`config.mk`:
```
export PLATFORM = asap7
export DESIGN_NAME = sd_rsp_rx_flat
export DESIGN_NICKNAME = d
export VERILOG_FILES = /design/src/rtl/sd_pkg.sv /design/src/rtl/sd_rsp_rx_if.sv /design/src/rtl/sd_crc7.sv /design/src/rtl/sd_rsp_rx.sv /design/src/flat_wrapper.sv
export SDC_FILE = /design/constraint.sdc
export NUM_CORES = 1
export LEC_CHECK = 0
export ABC_AREA = 1
export BUFFER_PORTS_ARGS = -buffer_cell BUFx2_ASAP7_75t_R
export CAP_MARGIN = 20
export CORE_ASPECT_RATIO = 1.1
export CORE_MARGIN = 3
export CORE_UTILIZATION = 54
export CORNER = TC
export DETAILED_ROUTE_END_ITERATION = 10
export GPL_ROUTABILITY_DRIVEN = 0
export PLACE_DENSITY = 0.78
export SYNTH_ARGS = -nofsm -noshare
export SYNTH_HDL_FRONTEND = slang
export SYNTH_SLANG_ARGS = --single-unit
```
`constraint.sdc`:
```
# times in ps, capacitances in fF
create_clock -name clk -period 245 [get_ports clk]
set_clock_uncertainty 15 [all_clocks]
set_input_delay 36.75 -clock clk [delete_from_list [all_inputs] [get_ports clk]]
set_output_delay 36.75 -clock clk [all_outputs]
set_load 1 [all_outputs]
```
`src/rtl/sd_pkg.sv`:
```
// Types and constants shared by the SD command transmit and response receive paths.
// The CRC7 polynomial is x^7 + x^3 + 1, written without the implicit x^7 term.
package sd_pkg;

  typedef enum logic [1:0] {IDLE, WAIT, RECV, DONE} sd_rsp_state_t;

  localparam logic [6:0] SD_CRC7_POLY = 7'h09;
  localparam int         SD_FRAME_LEN = 48;

  typedef struct packed {
    logic [5:0]  cmd;
    logic [31:0] arg;
    logic        crc_err;
    logic        frm_err;
    logic        timeout;
  } sd_rsp_t;

endpackage

```
`src/rtl/sd_rsp_rx_if.sv`:
```
// Response receiver handshake: arm/config from the controller, CMD line from the card,
// and the decoded response presented back to the register interface.
interface sd_rsp_rx_if;

  logic        arm;
  logic        crc_chk;
  logic        i_sd_cmd;
  logic        busy;
  logic        rsp_valid;
  logic [5:0]  rsp_cmd;
  logic [31:0] rsp_arg;
  logic        rsp_crc_err;
  logic        rsp_frm_err;
  logic        rsp_timeout;

  modport master (
    output arm, crc_chk, i_sd_cmd,
    input  busy, rsp_valid, rsp_cmd, rsp_arg, rsp_crc_err, rsp_frm_err, rsp_timeout
  );

  modport slave (
    input  arm, crc_chk, i_sd_cmd,
    output busy, rsp_valid, rsp_cmd, rsp_arg, rsp_crc_err, rsp_frm_err, rsp_timeout
  );

endinterface

```
`src/rtl/sd_crc7.sv`:
```
// Serial CRC7 (x^7 + x^3 + 1), one bit per clock, MSB first; clr has priority over en.
// Result is visible on crc the cycle after the last enabled bit.
module sd_crc7
  import sd_pkg::*;
(
  input  logic       clk,
  input  logic       rst,
  input  logic       clr,
  input  logic       en,
  input  logic       din,
  output logic [6:0] crc
);

  logic [6:0] crc_q, crc_d;
  logic       fb;

  always_comb begin
    fb    = din ^ crc_q[6];
    crc_d = crc_q;
    if (clr) begin
      crc_d = '0;
    end else if (en) begin
      crc_d = {crc_q[5:0], 1'b0} ^ (fb ? SD_CRC7_POLY : 7'h00);
    end
  end

  always_ff @(posedge clk or negedge rst) begin
    if (!rst) begin
      crc_q <= '0;
    end else begin
      crc_q <= crc_d;
    end
  end

  assign crc = crc_q;

endmodule

```
`src/rtl/sd_rsp_rx.sv`:
```
// SD CMD-line 48-bit response receiver: start/NCR timeout detection, shift-in, CRC7 and framing checks.
// rsp_valid pulses one edge after the end bit (or NCR_MAX+1 edges after arm on timeout); results hold until the next arm.
module sd_rsp_rx
  import sd_pkg::*;
#(
  parameter int NCR_MAX   = 64,
  parameter int FRAME_LEN = SD_FRAME_LEN
) (
  input  logic        clk,
  input  logic        rst,
  sd_rsp_rx_if.slave  rx
);

  localparam int NCW = $clog2(NCR_MAX + 1);

  sd_rsp_state_t        state_q, state_d;
  logic [5:0]           bit_cnt_q, bit_cnt_d;
  logic [NCW-1:0]       ncr_cnt_q, ncr_cnt_d;
  logic [FRAME_LEN-1:0] sr_q, sr_d;
  logic                 to_q, to_d;
  logic                 vld_q, vld_d;
  sd_rsp_t              res_q, res_d;
  logic                 crc_clr, crc_en;
  logic [6:0]           crc;

  sd_crc7 u_crc7 (
    .clk (clk),
    .rst (rst),
    .clr (crc_clr),
    .en  (crc_en),
    .din (rx.i_sd_cmd),
    .crc (crc)
  );

  always_comb begin
    state_d   = state_q;
    bit_cnt_d = bit_cnt_q;
    ncr_cnt_d = ncr_cnt_q;
    sr_d      = sr_q;
    to_d      = to_q;
    vld_d     = 1'b0;
    res_d     = res_q;
    crc_clr   = 1'b0;
    crc_en    = 1'b0;

    case (state_q)
      IDLE: ;
      WAIT: begin
        if (!rx.i_sd_cmd) begin
          // Start bit is bit 47; it is zero so it leaves the cleared CRC unchanged.
          state_d   = RECV;
          bit_cnt_d = 6'd1;
          sr_d      = {sr_q[FRAME_LEN-2:0], rx.i_sd_cmd};
          crc_clr   = 1'b1;
        end else if (ncr_cnt_q == NCW'(NCR_MAX - 1)) begin
          state_d = DONE;
          to_d    = 1'b1;
        end else begin
          ncr_cnt_d = ncr_cnt_q + NCW'(1);
        end
      end
      RECV: begin
        sr_d      = {sr_q[FRAME_LEN-2:0], rx.i_sd_cmd};
        bit_cnt_d = bit_cnt_q + 6'd1;
        crc_en    = (bit_cnt_q < 6'(FRAME_LEN - 8));
        if (bit_cnt_q == 6'(FRAME_LEN - 1)) begin
          state_d = DONE;
        end
      end
      DONE: begin
        vld_d   = 1'b1;
        state_d = IDLE;
        res_d   = '0;
        if (to_q) begin
          res_d.timeout = 1'b1;
        end else begin
          res_d.cmd     = sr_q[45:40];
          res_d.arg     = sr_q[39:8];
          res_d.crc_err = rx.crc_chk && (crc != sr_q[7:1]);
          // The start bit is zero by construction; checking it alongside the others is free.
          res_d.frm_err = sr_q[47] | sr_q[46] | ~sr_q[0];
        end
      end
      default: ;
    endcase

    // A new arm restarts the receiver; a response finishing this very cycle is still reported.
    if (rx.arm) begin
      state_d   = WAIT;
      bit_cnt_d = '0;
      ncr_cnt_d = '0;
      sr_d      = '0;
      to_d      = 1'b0;
      crc_clr   = 1'b1;
      crc_en    = 1'b0;
      if (state_q != DONE) begin
        res_d = '0;
      end
    end
  end

  always_ff @(posedge clk or negedge rst) begin
    if (!rst) begin
      state_q   <= IDLE;
      bit_cnt_q <= '0;
      ncr_cnt_q <= '0;
      sr_q      <= '0;
      to_q      <= 1'b0;
      vld_q     <= 1'b0;
      res_q     <= '0;
    end else begin
      state_q   <= state_d;
      bit_cnt_q <= bit_cnt_d;
      ncr_cnt_q <= ncr_cnt_d;
      sr_q      <= sr_d;
      to_q      <= to_d;
      vld_q     <= vld_d;
      res_q     <= res_d;
    end
  end

  assign rx.busy        = (state_q != IDLE) && !vld_q;
  assign rx.rsp_valid   = vld_q;
  assign rx.rsp_cmd     = res_q.cmd;
  assign rx.rsp_arg     = res_q.arg;
  assign rx.rsp_crc_err = res_q.crc_err;
  assign rx.rsp_frm_err = res_q.frm_err;
  assign rx.rsp_timeout = res_q.timeout;

endmodule

```
`src/flat_wrapper.sv`:
```
// flat-port wrapper written by rule: the top's interface ports become plain ports
module sd_rsp_rx_flat import sd_pkg::*;
#(
  parameter int NCR_MAX   = 64,
  parameter int FRAME_LEN = SD_FRAME_LEN
)
  (clk, rst, rx_arm, rx_crc_chk, rx_i_sd_cmd, rx_busy, rx_rsp_valid, rx_rsp_cmd, rx_rsp_arg, rx_rsp_crc_err, rx_rsp_frm_err, rx_rsp_timeout);
  sd_rsp_rx_if rx_i ();
  input  logic clk;
  input  logic rst;
  input wire logic [$bits(rx_i.arm)-1:0] rx_arm;
  input wire logic [$bits(rx_i.crc_chk)-1:0] rx_crc_chk;
  input wire logic [$bits(rx_i.i_sd_cmd)-1:0] rx_i_sd_cmd;
  output wire logic [$bits(rx_i.busy)-1:0] rx_busy;
  output wire logic [$bits(rx_i.rsp_valid)-1:0] rx_rsp_valid;
  output wire logic [$bits(rx_i.rsp_cmd)-1:0] rx_rsp_cmd;
  output wire logic [$bits(rx_i.rsp_arg)-1:0] rx_rsp_arg;
  output wire logic [$bits(rx_i.rsp_crc_err)-1:0] rx_rsp_crc_err;
  output wire logic [$bits(rx_i.rsp_frm_err)-1:0] rx_rsp_frm_err;
  output wire logic [$bits(rx_i.rsp_timeout)-1:0] rx_rsp_timeout;
  assign rx_i.arm = rx_arm;
  assign rx_i.crc_chk = rx_crc_chk;
  assign rx_i.i_sd_cmd = rx_i_sd_cmd;
  assign rx_busy = rx_i.busy;
  assign rx_rsp_valid = rx_i.rsp_valid;
  assign rx_rsp_cmd = rx_i.rsp_cmd;
  assign rx_rsp_arg = rx_i.rsp_arg;
  assign rx_rsp_crc_err = rx_i.rsp_crc_err;
  assign rx_rsp_frm_err = rx_i.rsp_frm_err;
  assign rx_rsp_timeout = rx_i.rsp_timeout;
  sd_rsp_rx #(.NCR_MAX(NCR_MAX), .FRAME_LEN(FRAME_LEN)) u_core (.clk(clk), .rst(rst), .rx(rx_i));
endmodule
```
; ---- Word-level counts from Yosys, hierarchy flattened
; Index checks and enable logic that the tools add are counted.
[totals]
ff_bits = 113
latchBits = 0
mem_bits_rw = 0
romBits = 0
input_bits = 5
mem_count = 0
[classes]
n_addsub = 2
mul = 0
n_div = 0
order_cmp = 1
n_eq_ne = 11
n_shift = 0
muxes = 33
n_bitwise = 5
n_reduce_logical = 14
[ops]
columns = op, n
row1 = 41-bit 2-to-1 mux, 3
row2 = 48-bit 2-to-1 mux, 2
row3 = 48-bit case mux with 2 select lines, 1
row4 = 7-bit 2-to-1 mux, 6
row5 = 40-bit 2-to-1 mux, 1
row6 = 6-bit 2-to-1 mux, 2
row7 = 6-bit case mux with 2 select lines, 1
row8 = 1-bit 2-to-1 mux, 11
row9 = 2-bit nonzero test, 5
row10 = 3-bit AND reduction, 3
row11 = 2-bit 2-to-1 mux, 4
row12 = 7-bit by 1-bit adder with 7-bit output (second input constant), 1
row13 = 7-bit by 6-bit == test with 1-bit output (second input constant), 1
row14 = 7-bit inequality test, 1
row15 = 7-bit by 4-bit bitwise XOR with 7-bit output, 1
row16 = 6-bit by 1-bit adder with 6-bit output (second input constant), 1
row17 = 6-bit == test (second input constant), 1
row18 = 6-bit less-than comparator (second input constant), 1
row19 = 2-bit case mux with 3 select lines, 1
row20 = 2-bit == test (second input constant), 2
row21 = 4-bit 2-to-1 mux, 1
row22 = 2-bit inequality test (second input constant), 2
row23 = 4-bit by 3-bit inequality test with 1-bit output (second input constant), 1
row24 = 4-bit nonzero test, 1
row25 = 10 further kinds, 12

; ---- Logic depth before layout (Yosys ltp)
[depth]
word_depth = 6
depth_mapped = 8
mapped_depth_nobuf = 7

; ---- By module
; A second synthesis with hierarchy kept.
[hier_totals]
cells_unflattened = 438
hier_area_um2 = 73.716
[modules_own_cells]
columns = module, n_inst, cells_per_inst, area_per_inst_um2
row1 = sd_rsp_rx, 1, 408, 68.716
row2 = sd_crc7, 1, 30, 5.001

; ---- Worst setup path after synthesis
; No wires, ideal clock.
[synth_path]
kind = register to register
startpoint = register u_core.state_q[0]
endpoint = register u_core.bit_cnt_q[5]
t_arrival_ps = 232.4
slack_ps = -30.6
path_stages_with_launch = 7
path_buffers = 1
path_cell_list = DFFASRHQNx1 > INVx1 > NOR2x1 > AOI21x1 > BUFx4f > AOI21x1 > OAI21x1
[synth_via]
elab_chain_len = 3
word_cells_on_any_way = 7
[synth_rtl]
columns = element, line
row1 = start: declaration, sd_rsp_rx.sv:16  ; sd_rsp_state_t state_q, state_d;
row2 = start signal: assignment, sd_rsp_rx.sv:112  ; state_q <= state_d;
row3 = 2-bit == test / 2-bit by 1-bit == test with 1-bit output (equally long branches), sd_rsp_rx.sv:46  ; case (state_q)
row4 = "6-bit case mux with 2 select lines, or another cell as far along", sd_rsp_rx.sv:46
row5 = 6-bit 2-to-1 mux / 2-bit AND reduction (equally long branches), -
row6 = end signal: assignment, sd_rsp_rx.sv:113  ; bit_cnt_q <= bit_cnt_d;
row7 = end: declaration, sd_rsp_rx.sv:17  ; logic [5:0] bit_cnt_q, bit_cnt_d;
; Several ways; a longest one is shown, not always the timed one.
; A chain may end at the register's enable or synchronous reset.

; ---- Final worst setup path
[layout_path]
startpoint = register u_core.state_q[1]
endpoint = register u_core.sr_q[26]
[layout_via]
elab_chain_len = 3
word_cells_on_any_way = 7
[layout_rtl]
columns = element, line
row1 = 2-bit == test / 2-bit by 1-bit == test with 1-bit output (equally long branches), sd_rsp_rx.sv:46
row2 = "48-bit case mux with 2 select lines, or another cell as far along", sd_rsp_rx.sv:46
row3 = 48-bit 2-to-1 mux / 2-bit AND reduction (equally long branches), -
row4 = end signal: assignment, sd_rsp_rx.sv:115  ; sr_q <= sr_d;
row5 = end: declaration, sd_rsp_rx.sv:19  ; logic [FRAME_LEN-1:0] sr_q, sr_d;
; Several ways; a longest one is shown, not always the timed one.

==> results.py <==
metrics = {
    "finish": {
        "final_layout_size_suffix_gt1_frac": 0.295,
        "area_growth_pct": 33.4,
        "layout_common_cells": "DFFASRHQNx1 (113), TIEHIx1 (113), INVx1 (100), BUFx2 (56), NAND2x1 (53)",
        "final_cell_area_um2": 107,
        "n_antenna_cell": 0,
        "nNetsFinal": 768,
    },
    "placement": {
        "hpwl_mm": 1.05,
        "portBuffers": 47,
        "place_area_um2": 92.3,
        "pre_cts_slack_ps": -13.7,
    },
    "pwr": {
        "power_density_nw_per_um2": 11900,
        "seqPwrFrac": 0.259,
        "power.share.clock": 0.487,
        "vdd_drop_max_mv": 4.38,
        "power.internal_w": 0.000865,
        "switchingPower_w": 0.000410,
        "combPwrFrac": 0.254,
        "leakage_nw": 83.8,
        "switching_share": 0.321,
    },
    "setup_path": {
        "cp_slowest_cell": "DFFASRHQNx1",
        "slowest_delay_ps": 61,
        "startpoint_type": "register",
        "cp.arrival_ps": 337,
        "cp_cell_sequence": "BUFx3 > NAND2x2 > NAND2x1 > AOI21x1 > BUFx6f > BUFx12f > BUFx16f > NOR2x2 > AO21x1",
        "path_max_fanout": 8,
        "crit_required_ps": 304,
        "end_kind": "register",
        "path_buf_inv": 4,
        "cpLargestDelayFamily": "buffers and inverters",
        "worstSetupPathType": "reg2reg",
    },
    "global_routing": {
        "grt_max_degree": 47,
        "grt_pass1_vias": 5126,
        "global_route.overflow_total": 0,
        "grt_usage": 0.0600,
        "grt_first_pass_wirelength_mm": 2.55,
    },
    "clock_tree": {
        "root_buffer": "BUFx4",
        "cts_sinks": 113,
        "clockBufferDepth": 2,
        "htree_levels": 4,
        "cts_tree": "done",
        "cts_made_buffers": 17,
        "clk_latency_ps": 84,
        "clk_pin_slew_worst_paths_ps": 14,
    },
    "routing": {
        "routed_via_density": 6.34,
        "routed_wl_mm": 1.68,
        "vias": 5507,
        "drtPass1Iterations": 4,
        "initialDrtViolationCount": 118,
        "drc": 0,
        "wl_per_cell_um": 1.93,
        "antenna_left": 0,
    },
    "flow_run": {
        "max_cap_violations": 0,
    },
    "die": {
        "placement_rows": 46,
        "pin_count": 48,
        "initial_utilization": 0.559,
        "fp.dieW_um": 17.6,
        "die_area_um2": 331,
        "core_area_um2": 144,
        "fp.dieH_um": 18.8,
    },
    "sta": {
        "relSlewSlack": 0.596,
        "hold_violations": 0,
        "fin_ws_ps": -33.6,
        "period_share": 1.14,
        "tightest_slew_ps": 129,
        "whs_ps": 6.36,
        "fmax_mhz": 3590,
        "rsz0062_at_grt": "yes",
        "setup_viol": 105,
        "slew_violations": 0,
        "period_needed_ps": 279,
    },
    "synthesis": {
        "syn_area_um2": 80.2,
        "async_flop_share": 1.00,
        "ys_ff_latch": 113,
        "synth_flop_cell": "DFFASRHQNx1",
        "synth_cells": 542,
        "yosysWarnings": 1,
        "seq_area_frac_synth": 0.534,
        "avgSynthCellArea_um2": 0.148,
        "yosys.area.top_type_share": 0.534,
        "synthDistinctLibCells": 28,
        "yosysTopAreaCell": "DFFASRHQNx1",
        "synth_area_leaders": "DFFASRHQNx1 (53%), NAND2x1 (7.2%), NOR2x1 (6.5%)",
    },
    "run_status": {
        "status": "complete, but fails checks",
        "violations": "negative setup slack",
    },
    "hold_path": {
        "min_path_type": "in2async",
    },
}
==> timing repair <==
action / in CTS / in global routing
setup endpoints to repair: 90 / 98
hold buffers: 9 / 0
pin swaps: 6 / 27
setup buffers: 11 / 10
cloned: 10 / 5
resized for setup: 57 / 43
endpoints found under the hold margin: 109 / 0
==> area by class of cell <==
type | instances | area, µm²
tie | 113 | 4.94
fill | 606 | 36.6
clock inverter | 7 | 0.554
inverter | 105 | 4.78
clock buffer | 25 | 4.62
sequential | 113 | 42.8
multi-input combinational | 290 | 32.2
tap | 92 | 2.68
timing repair buffer | 123 | 14.3
==> per-stage QoR <==
stage	utilization	power (W)	std cells	TNS, ps
after floorplan	-	0.000485	654	-561
after global placement	0.643	0.000527	796	-275
after detailed placement	0.643	0.000531	796	-536
after CTS	0.723	0.00123	858	-602
after global routing	0.745	0.00131	868	-2360
final	0.745	0.00127	868	-1725
==> path summary, 6_finish.rpt <==
kind	from	end	slack, ps	cells past startpoint
worst max-delay path	u_core.state_q[1]$_DFFE_PN0P_	u_core.sr_q[26]$_DFFE_PN0P_	-34	9
worst min-delay path	rst	u_core.rx.rsp_arg[12]$_DFF_PN0_	6	5
worst max register to register	u_core.state_q[1]$_DFFE_PN0P_	u_core.sr_q[26]$_DFFE_PN0P_	-34	9
worst min register to register	u_core.sr_q[8]$_DFFE_PN0P_	u_core.sr_q[8]$_DFFE_PN0P_	42	1
max in group asynchronous	rst	u_core.rx.rsp_arg[6]$_DFF_PN0_	159	5
min in group clk	rx_arm	u_core.to_q$_DFFE_PN0P_	15	4
==> registers in the layout (all words and copies together), names as in the netlist <==
signal	flops
u_core.sr_q	48
u_core.rx.rsp_arg	32
u_core.ncr_cnt_q	7
u_core.u_crc7.crc	7
u_core.bit_cnt_q	6
u_core.rx.rsp_cmd	6
u_core.state_q	2
u_core.rx.rsp_crc_err	1
u_core.rx.rsp_frm_err	1
u_core.rx.rsp_timeout	1
u_core.rx.rsp_valid	1
u_core.to_q	1
==> per-layer routing <==
metal,track usage,wire (µm)
M5,0.0157,33
M2,0.117,525
M4,0.0211,174
M3,0.135,945
M6,0,0
M7,0,0
==> worst min-delay path: cells and delay by family <==
| family | cells | cell delay (ps) |
|---|---|---|
| buffers and inverters | 5 | 93 |
==> kinds of logic after synthesis <==
family,Yosys count,share of synthesized area
simple gates,148,0.171
buf+inv,138,0.0940
compound gates,129,0.174
flops,113,0.534
xor+xnor,13,0.0260
other cells,1,0.000546
==> power by group through the flow <==
stage | sequential, W | combinational (W) | clock, W
floorplan | 0.000338 | 0.000147 | 0
global route | 0.000330 | 0.000336 | 0.000646
global placement | 0.000337 | 0.000190 | 0
finish | 0.000330 | 0.000324 | 0.000620
detailed placement | 0.000337 | 0.000193 | 0
CTS | 0.000330 | 0.000279 | 0.000624
==> cell usage after synthesis (2+ instances only) <==
cell,number
OA21x2,7
INVx1,103
NOR2x1,60
AO32x1,39
XOR2x2,12
AO21x1,39
NAND2x2,2
OAI21x1,28
BUFx4f,3
BUFx6f,4
AOI21x1,11
AND2x2,4
DFFASRHQNx1,113
BUFx3,4
NAND2x1,66
AO22x1,4
AND3x1,3
OR2x2,2
BUFx2,22
NAND3x1,8
Power figures use the tool's default switching activity.
